**config.mk**
```make
export PLATFORM = asap7
export DESIGN_NAME = arbitro_vc_ctrl_flat
export DESIGN_NICKNAME = d
export VERILOG_FILES = /design/src/rtl/arbitro_vc_ctrl_pkg.sv /design/src/rtl/arbitro_vc_ctrl_if.sv /design/src/rtl/arbitro_prioridad.sv /design/src/rtl/arbitro_vc_ctrl.sv /design/src/flat_wrapper.sv
export SDC_FILE = /design/constraint.sdc
export NUM_CORES = 1
export LEC_CHECK = 0
export BUFFER_PORTS_ARGS = -buffer_cell BUFx2_ASAP7_75t_R
export CAP_MARGIN = 20
export CORE_ASPECT_RATIO = 0.9
export CORE_MARGIN = 2
export CORE_UTILIZATION = 53
export CORNER = WC
export CTS_CLUSTER_SIZE = 12
export DETAILED_ROUTE_END_ITERATION = 8
export PLACE_DENSITY = 0.81
export SYNTH_ARGS = -nofsm -noshare
export SYNTH_HDL_FRONTEND = slang
export SYNTH_HIERARCHICAL = 1
export SYNTH_MINIMUM_KEEP_SIZE = 0
export SYNTH_SLANG_ARGS = --single-unit
```
**constraint.sdc**
```tcl
# times in ps, capacitances in fF
create_clock -name clk -period 780 [get_ports clk]
set_input_delay 0 -clock clk [delete_from_list [all_inputs] [get_ports clk]]
set_output_delay 0 -clock clk [all_outputs]
set_load 3 [all_outputs]
```
**src/rtl/arbitro_vc_ctrl_pkg.sv**
```systemverilog
// rtl/arbitro_vc_ctrl_pkg.sv - shared constants, state encoding and routing helper
package arbitro_vc_ctrl_pkg;
  localparam int DATA_WIDTH = 6;
  localparam int ADDR_WIDTH = 2;
  localparam logic [ADDR_WIDTH:0] D_DEPTH = {1'b1, {ADDR_WIDTH{1'b0}}};
  localparam int DEST_BIT = 4;

  typedef enum logic [2:0] {
    ST_RESET,
    ST_INIT,
    ST_IDLE,
    ST_ACTIVE,
    ST_ERROR
  } state_e;

  // Destination FIFO index carried in the head word: 0 -> D0, 1 -> D1.
  function automatic logic dest_of(input logic [DATA_WIDTH-1:0] word);
    return word[DEST_BIT];
  endfunction
endpackage

```
**src/rtl/arbitro_vc_ctrl_if.sv**
```systemverilog
// rtl/arbitro_vc_ctrl_if.sv - VC FIFO heads/pops and D FIFO counts/pushes seen by the controller
interface arbitro_vc_ctrl_if;
  import arbitro_vc_ctrl_pkg::*;

  logic [DATA_WIDTH-1:0] vc0_data;
  logic [DATA_WIDTH-1:0] vc1_data;
  logic                  vc0_empty;
  logic                  vc1_empty;
  logic                  vc0_pop;
  logic                  vc1_pop;
  logic [ADDR_WIDTH:0]   d0_count;
  logic [ADDR_WIDTH:0]   d1_count;
  logic                  d0_push;
  logic                  d1_push;
  logic [DATA_WIDTH-1:0] data_out;

  modport master (
    input  vc0_data, vc1_data, vc0_empty, vc1_empty, d0_count, d1_count,
    output vc0_pop, vc1_pop, d0_push, d1_push, data_out
  );

  modport slave (
    output vc0_data, vc1_data, vc0_empty, vc1_empty, d0_count, d1_count,
    input  vc0_pop, vc1_pop, d0_push, d1_push, data_out
  );
endinterface

```
**src/rtl/arbitro_prioridad.sv**
```systemverilog
// rtl/arbitro_prioridad.sv - fixed VC0 priority with starvation override toward VC1
module arbitro_prioridad (
  input  logic [1:0] req,
  input  logic [3:0] starve_cnt,
  input  logic [3:0] umbral_vcs,
  output logic [1:0] gnt
);
  always_comb begin
    gnt = 2'b00;
    if (req[0] && !(req[1] && (starve_cnt >= umbral_vcs))) begin
      gnt[0] = 1'b1;
    end else if (req[1]) begin
      gnt[1] = 1'b1;
    end
  end
endmodule

```
**src/rtl/arbitro_vc_ctrl.sv**
```systemverilog
// rtl/arbitro_vc_ctrl.sv - link FSM, threshold latches and VC-to-D transfer sequencing
module arbitro_vc_ctrl
  import arbitro_vc_ctrl_pkg::*;
(
  input  logic              clk,
  input  logic              reset,
  input  logic              init,
  input  logic [3:0]        umbral_VCs_in,
  input  logic [3:0]        umbral_Ds_in,
  input  logic              fifo_error,
  arbitro_vc_ctrl_if.master bus,
  output logic [3:0]        umbral_VCs,
  output logic [3:0]        umbral_Ds,
  output logic              idle_out,
  output logic              active_out,
  output logic              error_out
);
  state_e                state_q, state_d;
  logic [3:0]            umbral_vcs_q, umbral_vcs_d;
  logic [3:0]            umbral_ds_q, umbral_ds_d;
  logic [3:0]            starve_cnt_q, starve_cnt_d;
  logic                  d0_push_q, d0_push_d;
  logic                  d1_push_q, d1_push_d;
  logic [DATA_WIDTH-1:0] data_q, data_d;
  logic                  idle_q, idle_d;
  logic                  active_q, active_d;
  logic                  error_q, error_d;

  logic                  error_det;
  logic                  grant_en;
  logic [1:0]            d_blocked;
  logic                  elig0, elig1;
  logic [1:0]            gnt;
  logic [DATA_WIDTH-1:0] head;

  assign error_det = fifo_error || (bus.d0_count > D_DEPTH) || (bus.d1_count > D_DEPTH);
  assign grant_en  = !reset && init && !error_det &&
                     ((state_q == ST_IDLE) || (state_q == ST_ACTIVE));

  // The in-flight push counts as occupancy so a threshold equal to depth never overfills.
  assign d_blocked[0] = (4'(bus.d0_count) + 4'(d0_push_q)) >= umbral_ds_q;
  assign d_blocked[1] = (4'(bus.d1_count) + 4'(d1_push_q)) >= umbral_ds_q;
  assign elig0 = !bus.vc0_empty && !d_blocked[dest_of(bus.vc0_data)];
  assign elig1 = !bus.vc1_empty && !d_blocked[dest_of(bus.vc1_data)];

  arbitro_prioridad u_prioridad (
    .req        ({elig1, elig0} & {2{grant_en}}),
    .starve_cnt (starve_cnt_q),
    .umbral_vcs (umbral_vcs_q),
    .gnt        (gnt)
  );

  assign head = gnt[1] ? bus.vc1_data : bus.vc0_data;

  always_comb begin
    state_d      = state_q;
    umbral_vcs_d = umbral_vcs_q;
    umbral_ds_d  = umbral_ds_q;
    starve_cnt_d = starve_cnt_q;
    data_d       = data_q;
    d0_push_d    = 1'b0;
    d1_push_d    = 1'b0;

    if (|gnt) begin
      data_d = head;
      if (dest_of(head)) d1_push_d = 1'b1;
      else               d0_push_d = 1'b1;
    end

    if (gnt[0] && elig1) begin
      starve_cnt_d = (starve_cnt_q == 4'hF) ? starve_cnt_q : starve_cnt_q + 4'd1;
    end else if (gnt[1] || !elig1) begin
      starve_cnt_d = 4'd0;
    end

    if (state_q == ST_INIT) begin
      umbral_vcs_d = umbral_VCs_in;
      umbral_ds_d  = umbral_Ds_in;
    end

    case (state_q)
      ST_RESET:  state_d = ST_INIT;
      ST_INIT:   state_d = init ? ST_IDLE : ST_INIT;
      ST_IDLE,
      ST_ACTIVE: begin
        if (!init) begin
          state_d = ST_INIT;
        end else if (!bus.vc0_empty || !bus.vc1_empty || d0_push_q || d1_push_q) begin
          state_d = ST_ACTIVE;
        end else begin
          state_d = ST_IDLE;
        end
      end
      ST_ERROR:  state_d = ST_ERROR;
      default:   state_d = ST_RESET;
    endcase
    if ((state_q != ST_RESET) && error_det) state_d = ST_ERROR;

    idle_d   = (state_d == ST_IDLE);
    active_d = (state_d == ST_ACTIVE);
    error_d  = (state_d == ST_ERROR);
  end

  always_ff @(posedge clk) begin
    if (reset) begin
      state_q      <= ST_RESET;
      umbral_vcs_q <= 4'd0;
      umbral_ds_q  <= 4'd0;
      starve_cnt_q <= 4'd0;
      d0_push_q    <= 1'b0;
      d1_push_q    <= 1'b0;
      data_q       <= '0;
      idle_q       <= 1'b0;
      active_q     <= 1'b0;
      error_q      <= 1'b0;
    end else begin
      state_q      <= state_d;
      umbral_vcs_q <= umbral_vcs_d;
      umbral_ds_q  <= umbral_ds_d;
      starve_cnt_q <= starve_cnt_d;
      d0_push_q    <= d0_push_d;
      d1_push_q    <= d1_push_d;
      data_q       <= data_d;
      idle_q       <= idle_d;
      active_q     <= active_d;
      error_q      <= error_d;
    end
  end

  assign bus.vc0_pop  = gnt[0];
  assign bus.vc1_pop  = gnt[1];
  assign bus.d0_push  = d0_push_q;
  assign bus.d1_push  = d1_push_q;
  assign bus.data_out = data_q;
  assign umbral_VCs   = umbral_vcs_q;
  assign umbral_Ds    = umbral_ds_q;
  assign idle_out     = idle_q;
  assign active_out   = active_q;
  assign error_out    = error_q;
endmodule

```
**src/flat_wrapper.sv**
```systemverilog
// flat-port wrapper written by rule: the top's interface ports become plain ports
module arbitro_vc_ctrl_flat import arbitro_vc_ctrl_pkg::*;
  (clk, reset, init, umbral_VCs_in, umbral_Ds_in, fifo_error, umbral_VCs, umbral_Ds, idle_out, active_out, error_out, bus_vc0_data, bus_vc1_data, bus_vc0_empty, bus_vc1_empty, bus_d0_count, bus_d1_count, bus_vc0_pop, bus_vc1_pop, bus_d0_push, bus_d1_push, bus_data_out);
  arbitro_vc_ctrl_if bus_i ();
  input  logic clk;
  input  logic reset;
  input  logic init;
  input  logic [3:0] umbral_VCs_in;
  input  logic [3:0] umbral_Ds_in;
  input  logic fifo_error;
  output logic [3:0] umbral_VCs;
  output logic [3:0] umbral_Ds;
  output logic idle_out;
  output logic active_out;
  output logic error_out;
  input wire logic [$bits(bus_i.vc0_data)-1:0] bus_vc0_data;
  input wire logic [$bits(bus_i.vc1_data)-1:0] bus_vc1_data;
  input wire logic [$bits(bus_i.vc0_empty)-1:0] bus_vc0_empty;
  input wire logic [$bits(bus_i.vc1_empty)-1:0] bus_vc1_empty;
  input wire logic [$bits(bus_i.d0_count)-1:0] bus_d0_count;
  input wire logic [$bits(bus_i.d1_count)-1:0] bus_d1_count;
  output wire logic [$bits(bus_i.vc0_pop)-1:0] bus_vc0_pop;
  output wire logic [$bits(bus_i.vc1_pop)-1:0] bus_vc1_pop;
  output wire logic [$bits(bus_i.d0_push)-1:0] bus_d0_push;
  output wire logic [$bits(bus_i.d1_push)-1:0] bus_d1_push;
  output wire logic [$bits(bus_i.data_out)-1:0] bus_data_out;
  assign bus_i.vc0_data = bus_vc0_data;
  assign bus_i.vc1_data = bus_vc1_data;
  assign bus_i.vc0_empty = bus_vc0_empty;
  assign bus_i.vc1_empty = bus_vc1_empty;
  assign bus_i.d0_count = bus_d0_count;
  assign bus_i.d1_count = bus_d1_count;
  assign bus_vc0_pop = bus_i.vc0_pop;
  assign bus_vc1_pop = bus_i.vc1_pop;
  assign bus_d0_push = bus_i.d0_push;
  assign bus_d1_push = bus_i.d1_push;
  assign bus_data_out = bus_i.data_out;
  arbitro_vc_ctrl u_core (.clk(clk), .reset(reset), .init(init), .umbral_VCs_in(umbral_VCs_in), .umbral_Ds_in(umbral_Ds_in), .fifo_error(fifo_error), .bus(bus_i), .umbral_VCs(umbral_VCs), .umbral_Ds(umbral_Ds), .idle_out(idle_out), .active_out(active_out), .error_out(error_out));
endmodule
```
==> results of run 1 <==
## final timing paths
path,endpoint,start
setup / recovery,u_core/starve_cnt_q[1],u_core/umbral_Ds[0]
setup reg to reg,u_core/starve_cnt_q[1],u_core/umbral_Ds[0]
hold reg to reg,u_core/active_out,u_core/error_out
hold / removal,u_core/starve_cnt_q[3],bus_d0_count[2]
## metal layers
| layer | wire length (um) | GRT usage, % | vias up |
|---|---|---|---|
| M7 | 0 | 0 | - |
| M6 | 0 | 0 | 0 |
| M5 | 34 | 2.115 | 0 |
| M4 | 62 | 2.458 | 36 |
| M3 | 259 | 11.46 | 135 |
| M2 | 184 | 11.42 | 1017 |
| M1 | - | - | 851 |
## area by class of cell
class                   count  share of cell area (%)
well taps                  46                   4.389
clock buffers               4                  0.9542
multi-input cells         125                   42.84
flip-flops and latches     25                   23.85
inverters                  39                   5.773
repair buffers             93                   22.19
## stage by stage
stage	utilization (%)	setup slack (ps)	hold slack, ps	area, um^2	power [mW]
after global placement	63.08	63.81	33.95	27.50	0.05308
final	70.10	20.14	6.034	30.56	0.06779
after detailed placement	63.08	53.66	35.28	27.50	0.05314
after CTS	70.10	20.29	4.000	30.56	0.06744
after global routing	70.10	0.7513	3.667	30.56	0.06960
after floorplan	-	75.30	-5.146	24.14	0.05006
## logic make-up (layout without fill, tap and decap cells)
logic type	count (synthesis)	after routing	synth area share (%)
AND/OR/NAND/NOR	75	75	28.93
buffers and inverters	63	136	15.58
AO/OA/AOI/OAI	49	49	24.64
flip-flops	25	25	30.19
XOR/XNOR	1	1	0.6643
## placed cells by master, fill, tap and decap left out
master / Yosys / routed
BUFx2: 19 / 97
INVx1: 37 / 37
DFFHQNx1: 25 / 25
OA211x2: 19 / 19
NAND2x1: 15 / 15
OR3x1: 13 / 13
NOR2x1: 12 / 12
OA21x2: 9 / 9
AO21x1: 8 / 8
AND2x2: 8 / 8
AND4x1: 8 / 8
OAI21x1: 5 / 5
AND3x1: 5 / 5
OR2x2: 4 / 4
AND5x1: 3 / 3
OA31x2: 3 / 3
OR4x1: 3 / 3
AO211x2: 2 / 2
INVx4: 1 / 1
INVx2: 1 / 1
NOR2x2: 1 / 1
AOI21x1: 1 / 1
OR5x1: 1 / 1
AOI211x1: 1 / 1
AO32x1: 1 / 1
XNOR2x2: 1 / 1
AND3x2: 1 / 1
NAND3x1: 1 / 1
## worst max-delay path: cells and delay by family (launching register included)
family | cells | cell delay (ps)
buf+inv | 2 | 91
flops | 1 | 142
simple gates | 8 | 388
compound gates | 5 | 148
## power groups by stage
stage          Clock [mW]  Sequential, mW  Combinational, mW
6_report           0.0135          0.0343             0.0201
5_1_grt            0.0140          0.0344             0.0212
4_1_cts            0.0132          0.0343             0.0200
3_5_place_dp            0          0.0355             0.0176
3_3_place_gp            0          0.0355             0.0176
2_1_floorplan           0          0.0347             0.0154
## registers in the layout, indices dropped and copies added (netlist names)
signal               flops
u_core/active_out        1
u_core/umbral_Ds         4
u_core/bus.data_out      6
u_core/umbral_VCs        4
u_core/error_out         1
u_core/bus.d1_push       1
u_core/starve_cnt_q      4
u_core/state_q           2
u_core/idle_out          1
u_core/bus.d0_push       1
==> impl_results.md, run 1 <==
* Status: finished, final reports clean
* Drt wl/cell at 1.630 um
* Req. time, crit path at 866 ps
* Via count at 2039
* Peak supply drop at 1.032 mV
* Post-Place Cells at 290
* Fin nets at 319
* Initial DRC count at 22
* DPL Wire Length at 406.8 um
* Final min period at 759.9 ps
* Slew of the pin with the lowest slew margin at 204.4 ps
* CTS Buf Count at 3
* Top cell type's share of synthesized area at 30.19%
* Combinational Power Share at 29.6%
* Clock transition at path regs at 65 ps
* Clock share of power at 19.8%
* Avg Inst Size Synth at 0.1134 um^2
* Global route overflow at 0
* Crit path kind: reg2reg
* Clock Sinks at 25
* Longest Clk Path Bufs at 2
* First-pass GRT wire length at 881 um
* HP Class: in2reg
* Leak pwr at 408.1 nW
* Port bufs at 52
* Die span in x at 11.11 um
* Synthesized cell area at 24.14 um^2
* Worst skew pair latency at 78 ps
* Max Cap Viol at 0
* Slowest-stage cell, CP: DFFHQNx1
* Synthesis-to-layout area growth at 26.57%
* Number of global-route vias before repair at 1958
* Fin. Hold Viols at 0
* Count leader, synth: INVx1
* # DRC at 0
* CORE AREA at 43.59 um^2
* Yosys reg bits at 25
* Post-CTS setup buffer count at 0
* Setup_tns at 0 ps
* Routed vias/inst at 6.142
* Crit start category: register
* CTS tree: done
* CP Capture Type: register
* Largest net degree at the start of global routing at 18
* Max Slew Vio Count at 0
* First-pass iteration count of the detailed router at 3
* Unrepaired setup endpoints after global routing: false
* Critical path peak fanout at 16
* Post-CTS resize count at 0
* FF+latch area at 7.290 um^2
* Post-synthesis sequential area ratio at 30.19%
* Root buf cell: BUFx2
* Die area at 115.6 um^2
* Die Y at 10.40 um
* FMAX at 1316 MHz
* Post-Synthesis Net Count at 245
* Top cells by count, synth: INVx1 (37), DFFHQNx1 (25), BUFx2 (19), OA211x2 (19), NAND2x1 (15)
* Relative slew slack at 36.12%
* Std-Cell Rows at 23
* Most common cell on crit path: AND4x1
* Ys async rst share at 0%
* CTS Hold Buffers Added at 38
* Yosys top cell by area: DFFHQNx1
* Gpl congestion at 0.5239
* Antenna cells at 0
* WL final at 541 um
* Pint at 0.04655 mW
* Yosys cell types at 30
* Area of the multi-input gates at 13.09 um^2
* Num ports at 53
* Final count of negative-setup-slack endpoints at 0
* Post-Synthesis Cells at 213
* R2R depth at 15
* Fillers at 259
* Net switching share of the total power at 30.73%
* Share of cells above drive strength 1 at 51.40%
* Starting density of the core at 55.38%
* Hold path cells at 4
* Top post-synthesis cells by area: DFFHQNx1 (30%), OA211x2 (9.2%), INVx1 (6.7%), BUFx2 (5.7%), NAND2x1 (5.4%)
* PwrDens at 2218 nW/um^2
* Yosys warnings at 34
* Leading register cell type out of synthesis: DFFHQNx1
* CP arrival at 846 ps
* Crit path largest cell delay at 142 ps
* Switch Pwr at 0.02083 mW
* R2R Setup Slk at 20 ps
* Non-filler cells, final at 332
* Gr usage total at 5.655%
* H-tree levels at 1
* Final period utilization at 97.42%
* Register share of total power at 50.6%
* Critical path cell sequence: AND4x1 -> AND4x1 -> OAI21x1 -> OR4x1 -> AND3x1 -> NAND2x1 -> AO211x2 -> AND3x2 -> BUFx2 -> OR2x2 -> OAI21x1 -> AO21x1 -> AO21x1 -> AND4x1 -> BUFx2
* Worst Skew at 10.66 ps
* Antenna Violating Nets Remaining at 0
Power figures use the tool's default switching activity.
==> run 2: changes to the inputs <==
--- a/config.mk
+++ b/config.mk
@@ -13,7 +13,7 @@
 export CORNER = WC
 export CTS_CLUSTER_SIZE = 12
 export DETAILED_ROUTE_END_ITERATION = 8
-export PLACE_DENSITY = 0.81
+export PLACE_DENSITY_LB_ADDON = 0.05
 export SYNTH_ARGS = -nofsm -noshare
 export SYNTH_HDL_FRONTEND = slang
 export SYNTH_HIERARCHICAL = 1
==> run 2 against run 1 <==
- design area is 0.19% higher
- count of clock-buffer cells in the layout stayed put
- fmax is 4.3% higher
- via count is 1.3% lower
- register-to-register slack better by 31 ps
- clock skew is 1.7 ps lower
- global-route usage is 0.079 points lower
- combinational power hardly changed
- cell count is 0.30% lower
- setup slack better by 31 ps
- total power is 4.1% higher
- critical endpoint is now u_core/starve_cnt_q[0]
- largest cell class unchanged
- largest power group unchanged
==> impl_results.md, run 2 (synthesized netlist as in run 1, its figures left out) <==
* Critical path peak fanout at 9 (was 16)
* Global route overflow at 0 (unchanged)
* Post-CTS setup buffer count at 0 (unchanged)
* Port bufs at 52 (unchanged)
* Longest Clk Path Bufs at 2 (unchanged)
* R2R Setup Slk at 51 ps (was 20 ps)
* Final min period at 728.8 ps (was 759.9 ps)
* Critical path cell sequence: AND4x1 -> AND4x1 -> OAI21x1 -> OR4x1 -> AND3x1 -> NAND2x1 -> AO211x2 -> AND3x2 -> INVx1 -> OAI21x1 -> OA21x2 -> AND4x1 -> BUFx2 (was AND4x1 -> AND4x1 -> OAI21x1 -> OR4x1 -> AND3x1 -> NAND2x1 -> AO211x2 -> AND3x2 -> BUFx2 -> OR2x2 -> OAI21x1 -> AO21x1 -> AO21x1 -> AND4x1 -> BUFx2)
* CORE AREA at 43.59 um^2 (unchanged)
* Commonest non-fill, non-tap cells in the layout: BUFx2 (95), INVx1 (37), DFFHQNx1 (25) (was BUFx2 (97), INVx1 (37), DFFHQNx1 (25))
* Std-Cell Rows at 23 (unchanged)
* Number of global-route vias before repair at 1877 (was 1958)
* Fin util at 70.23% (was 70.10%)
* Peak supply drop at 1.060 mV (was 1.032 mV)
* Final period utilization at 93.44% (was 97.42%)
* Unrepaired setup endpoints after global routing: false (unchanged)
* Antenna cells at 0 (unchanged)
* Relative slew slack at 35.54% (was 36.12%)
* Hold path cells at 4 (unchanged)
* Slowest-stage cell, CP: DFFHQNx1 (unchanged)
* R2R depth at 13 (was 15)
* Fin. Hold Viols at 0 (unchanged)
* Slew of the pin with the lowest slew margin at 206.3 ps (was 204.4 ps)
* CTS Buf Count at 3 (unchanged)
* Starting density of the core at 55.38% (unchanged)
* Clock Sinks at 25 (unchanged)
* H-tree levels at 1 (unchanged)
* Share of cells above drive strength 1 at 51.23% (was 51.40%)
* Final Cell Area at 30.62 um^2 (was 30.56 um^2)
* Req. time, crit path at 839 ps (was 866 ps)
* Status: finished, final reports clean (unchanged)
* Routed vias/inst at 6.079 (was 6.142)
* Gpl congestion at 0.5163 (was 0.5239)
* Num ports at 53 (unchanged)
* Crit-path leading delay family: simple AND/OR/NAND/NOR gates (unchanged)
* Root buf cell: BUFx2 (unchanged)
* First-pass GRT wire length at 866 um (was 881 um)
* CP bufs+invs at 2 (unchanged)
* Crit path largest cell delay at 142 ps (about the same)
* CTS tree: done (unchanged)
* RR Endpoint: u_core/starve_cnt_q[0] (was u_core/starve_cnt_q[1])
* Post-DP Area at 27.43 um^2 (was 27.50 um^2)
* Synthesis-to-layout area growth at 26.81% (was 26.57%)
* Number of flip-flops under the largest register name at 6 (unchanged)
* Die Y at 10.40 um (unchanged)
* Die span in x at 11.11 um (unchanged)
* Crit start category: register (unchanged)
* Commonest non-fill, non-tap cell in the layout: BUFx2 (unchanged)
* Reg2reg start: u_core/umbral_Ds[0] (unchanged)
* Clock transition at path regs at 62 ps (was 65 ps)
* Drt wl/cell at 1.631 um (was 1.630 um)
* Via count at 2012 (was 2039)
* Post-CTS resize count at 0 (unchanged)
* Hold Path End: u_core/starve_cnt_q[1] (was u_core/starve_cnt_q[3])
* HP Class: in2reg (unchanged)
* DPL Wire Length at 408.6 um (was 406.8 um)
* Max Slew Vio Count at 0 (unchanged)
* Worst skew pair latency at 76 ps (was 78 ps)
* FMAX at 1372 MHz (was 1316 MHz)
* Most common cell on crit path: AND4x1 (unchanged)
* WL final at 540 um (was 541 um)
* Hold_sp: bus_d0_count[2] (unchanged)
* CP arrival at 787 ps (was 846 ps)
* PwrDens at 2304 nW/um^2 (was 2218 nW/um^2)
* Die area at 115.6 um^2 (unchanged)
* Leak pwr at 409.9 nW (was 408.1 nW)
* CP Capture Type: register (unchanged)
* Worst Skew at 8.968 ps (was 10.66 ps)
* Antenna Violating Nets Remaining at 0 (unchanged)
* Final count of negative-setup-slack endpoints at 0 (unchanged)
* Setup_tns at 0 ps (unchanged)
* Max Cap Viol at 0 (unchanged)
* Initial DRC count at 22 (unchanged)
* First-pass iteration count of the detailed router at 4 (was 3)
* CTS Hold Buffers Added at 38 (unchanged)
* Largest net degree at the start of global routing at 18 (unchanged)
* Fin nets at 318 (was 319)
* Crit path kind: reg2reg (unchanged)
* Gr usage total at 5.577% (was 5.655%)
* # DRC at 0 (unchanged)
run 2: cell count changes in the layout (fill, tap and decap cells not counted):
cell    previous run  this run
BUFx10             0         1
BUFx2             97        95
run 2: tightest hold or removal path, delay by kind of cell:
kind / cells / cell delay (ps)
AO/OA/AOI/OAI: 1 / 42
buffers and inverters: 1 / 26
AND/OR/NAND/NOR: 2 / 42
run 2: where the power goes:
part	switching (mW)	internal [mW]	total [mW]	leakage, nW
logic	0.00932	0.0104	0.0200	338
registers	0.00211	0.0321	0.0342	65.3
clock network	0.00893	0.00734	0.0163	7.07
run 2: routing by layer:
layer  wire (um)  track usage, %
M2           218           12.11
M3           236           10.46
M4            57           2.805
M5            27           1.833
M6             0               0
M7             0               0
run 2: worst max-delay path by stage:
stage                             endpoint  cells after the start           startpoint
global route        u_core/starve_cnt_q[0]                     13  u_core/umbral_Ds[0]
CTS                 u_core/starve_cnt_q[0]                     13  u_core/umbral_Ds[0]
global placement    u_core/starve_cnt_q[2]                     12  u_core/umbral_Ds[0]
floorplan           u_core/bus.data_out[0]                     13  u_core/umbral_Ds[1]
finish              u_core/starve_cnt_q[0]                     13  u_core/umbral_Ds[0]
detailed placement  u_core/starve_cnt_q[2]                     12  u_core/umbral_Ds[0]
run 2: final cells by class:
type | instances | area [um^2]
repair buffers | 92 | 6.707
well taps | 46 | 1.341
flip-flops and latches | 25 | 7.290
clock buffers | 4 | 0.4228
inverters | 39 | 1.764
fillers | 254 | 12.98
multi-input cells | 125 | 13.09
run 2: stage by stage:
stage | setup WS (ps) | hold WS (ps) | total power [mW] | cells
after floorplan | 75.30 | -5.146 | 0.05006 | 213
after global placement | 71.73 | 34.66 | 0.05317 | 289
after detailed placement | 62.23 | 34.65 | 0.05312 | 289
after CTS | 53.35 | 3.003 | 0.07087 | 331
after global routing | 26.52 | 4.085 | 0.07272 | 331
final | 51.18 | 4.856 | 0.07055 | 331
==> run 3: changes to the inputs <==
--- a/config.mk
+++ b/config.mk
@@ -13,7 +13,7 @@
 export CORNER = WC
 export CTS_CLUSTER_SIZE = 12
 export DETAILED_ROUTE_END_ITERATION = 8
-export PLACE_DENSITY_LB_ADDON = 0.05
+export PLACE_DENSITY = 0.85
 export SYNTH_ARGS = -nofsm -noshare
 export SYNTH_HDL_FRONTEND = slang
 export SYNTH_HIERARCHICAL = 1
==> run 3 against run 2 <==
- routed wire length grew 1.9%
- critical path depth is 1 higher
- design area is 1.0% higher
- die area is the same
- critical path type unchanged
- via count grew 4.3%
- clock skew is 1.6 ps lower
- setup slack lost 8.0 ps
- hold slack better by 1.2 ps
==> impl_results.md, run 3 (synthesized netlist as in run 1, its figures left out) <==
* Status: finished, final reports clean (unchanged)
* Gpl congestion at 0.5239 (was 0.5163)
* Drt wl/cell at 1.657 um (was 1.631 um)
* Req. time, crit path at 869 ps (was 839 ps)
* Antenna Violating Nets Remaining at 0 (unchanged)
* M4 wire len at 51 um (was 57 um)
* Max Cap Viol at 0 (unchanged)
* CORE AREA at 43.59 um^2 (unchanged)
* Slowest-stage cell, CP: DFFHQNx1 (unchanged)
* H-tree levels at 1 (unchanged)
* Commonest non-fill, non-tap cells in the layout: BUFx2 (96), INVx1 (37), DFFHQNx1 (25) (was BUFx2 (95), INVx1 (37), DFFHQNx1 (25))
* Std-Cell Rows at 23 (unchanged)
* Relative slew slack at 34.93% (was 35.54%)
* Most common cell on crit path: AND4x1 (unchanged)
* Number of flip-flops under the largest register name at 6 (unchanged)
* Die area at 115.6 um^2 (unchanged)
* Max Slew Vio Count at 0 (unchanged)
* Area of the multi-input gates at 13.09 um^2 (unchanged)
* Clock share of power at 29.6% (was 23.1%)
* Fin nets at 319 (was 318)
* Crit-path leading delay family: simple AND/OR/NAND/NOR gates (unchanged)
* Via count at 2098 (was 2012)
* Share of cells above drive strength 1 at 51.40% (was 51.23%)
* Global route overflow at 0 (unchanged)
* Synthesis-to-layout area growth at 28.08% (was 26.81%)
* Routed M2 length at 188 um (was 218 um)
* Number of global-route vias before repair at 1982 (was 1877)
* Fin. Hold Viols at 0 (unchanged)
* CTS Buf Count at 3 (unchanged)
* Port bufs at 52 (unchanged)
* Crit path kind: reg2reg (unchanged)
* Critical path peak fanout at 16 (was 9)
* Post-CTS setup buffer count at 0 (unchanged)
* HP Class: in2reg (unchanged)
* Setup_tns at 0 ps (unchanged)
* Final min period at 736.9 ps (was 728.8 ps)
* DPL Wire Length at 404 um (was 408.6 um)
* Register share of total power at 44.3% (was 48.5%)
* Final count of negative-setup-slack endpoints at 0 (unchanged)
* FF+latch area at 7.290 um^2 (unchanged)
* Clock transition at path regs at 71 ps (was 62 ps)
* Starting density of the core at 55.38% (unchanged)
* Clock Sinks at 25 (unchanged)
* # DRC at 0 (unchanged)
* Largest net degree at the start of global routing at 18 (unchanged)
* Fillers at 237 (was 254)
* Num ports at 53 (unchanged)
* Crit start category: register (unchanged)
* Commonest non-fill, non-tap cell in the layout: BUFx2 (unchanged)
* Die span in x at 11.11 um (unchanged)
* Worst skew pair latency at 77 ps (was 76 ps)
* Gr usage total at 5.684% (was 5.577%)
* Net switching share of the total power at 27.51% (was 28.85%)
* CP arrival at 826 ps (was 787 ps)
* First-pass GRT wire length at 888 um (was 866 um)
* Final Cell Area at 30.92 um^2 (was 30.62 um^2)
* Die Y at 10.40 um (unchanged)
* Root buf cell: BUFx2 (unchanged)
* First-pass iteration count of the detailed router at 4 (unchanged)
* CTS tree: done (unchanged)
* M3 routed wirelength at 273 um (was 236 um)
* Critical path cell sequence: AND4x1 -> AND4x1 -> OAI21x1 -> OR4x1 -> AND3x1 -> NAND2x1 -> AO211x2 -> AND3x2 -> BUFx2 -> OR2x2 -> OAI21x1 -> OA21x2 -> AND4x1 -> BUFx2 (was AND4x1 -> AND4x1 -> OAI21x1 -> OR4x1 -> AND3x1 -> NAND2x1 -> AO211x2 -> AND3x2 -> INVx1 -> OAI21x1 -> OA21x2 -> AND4x1 -> BUFx2)
* Crit path largest cell delay at 144 ps (was 142 ps)
* Slew of the pin with the lowest slew margin at 208.2 ps (was 206.3 ps)
* Switch Pwr at 0.02134 mW (was 0.02035 mW)
* Peak supply drop at 1.034 mV (was 1.060 mV)
* Unrepaired setup endpoints after global routing: false (unchanged)
* PwrDens at 2508 nW/um^2 (was 2304 nW/um^2)
* Post-DP Area at 27.43 um^2 (unchanged)
* Longest Clk Path Bufs at 2 (unchanged)
* Final period utilization at 94.47% (was 93.44%)
* Leak pwr at 416.4 nW (was 409.9 nW)
* WL final at 550 um (was 540 um)
* Combinational Power Share at 26.2% (was 28.4%)
* Pint at 0.05582 mW (was 0.04978 mW)
* Antenna cells at 0 (unchanged)
* Routed vias/inst at 6.319 (was 6.079)
* CP bufs+invs at 2 (unchanged)
* FMAX at 1357 MHz (was 1372 MHz)
* Worst Skew at 7.323 ps (was 8.968 ps)
* Initial DRC count at 26 (was 22)
* CP Capture Type: register (unchanged)
## run 3: cell types whose count changed in the layout (fill, tap and decap cells not counted)
cell    before  now
BUFx10       1    0
BUFx2       95   96
BUFx24       0    1
## run 3: timing repair
action                    4_1_cts  5_1_grt
gates resized for setup         0        0
hold buffers                   39        0
hold endpoints to repair       23        0
## run 3: worst register-to-register path, stage by stage, from the launching register on
cell and delay, ps:
DFFHQNx1 144, AND4x1 66, AND4x1 58, OAI21x1 19, OR4x1 80, AND3x1 40
NAND2x1 23, AO211x2 39, AND3x2 44, BUFx2 64, OR2x2 51, OAI21x1 22
OA21x2 43, AND4x1 27, BUFx2 27
## run 3: per-stage QoR
stage                     total power [mW]  setup WS [ps]  hold slack [ps]  cells  util [%]
final                              0.07757          43.14            6.077    332     70.94
after global routing               0.07964          22.84            2.865    332     70.94
after CTS                          0.07739          49.60            4.331    332     70.94
after detailed placement           0.05314          54.84            34.64    289     62.91
after global placement             0.05306          64.20            33.94    289     62.91
after floorplan                    0.05006          75.30           -5.146    213         -
## run 3: area by class of cell
type / instances / share of cell area, %
Multi-Input combinational cell: 125 / 42.34
Sequential cell: 25 / 23.57
Timing Repair Buffer: 93 / 21.92
Inverter: 39 / 5.705
Tap cell: 46 / 4.338
Clock buffer: 4 / 2.122
## run 3: worst paths after layout
kind | slack, ps | cells past startpoint | endpoint | start
max reg2reg | 43 | 14 | u_core/starve_cnt_q[0] | u_core/umbral_Ds[0]
min reg2reg | 102 | 1 | u_core/active_out | u_core/error_out
max | 43 | 14 | u_core/starve_cnt_q[0] | u_core/umbral_Ds[0]
min | 6 | 5 | u_core/active_out | init
## run 3: power by group through the flow
stage / Sequential, mW / Clock (mW) / Combinational (mW)
5_1_grt: 0.0345 / 0.0239 / 0.0213
2_1_floorplan: 0.0347 / 0 / 0.0154
3_5_place_dp: 0.0355 / 0 / 0.0176
4_1_cts: 0.0343 / 0.0229 / 0.0201
6_report: 0.0343 / 0.0229 / 0.0203
3_3_place_gp: 0.0355 / 0 / 0.0176
## run 3: metal layers
metal  part of all wire (%)  GRT usage [%]  vias to the layer above
M1                        -              -                      851
M2                       34          10.56                     1088
M3                       50          12.03                      121
M4                      9.3          2.493                       38
M5                      6.5          2.467                        0
M6                        0              0                        0
M7                        0              0                        -
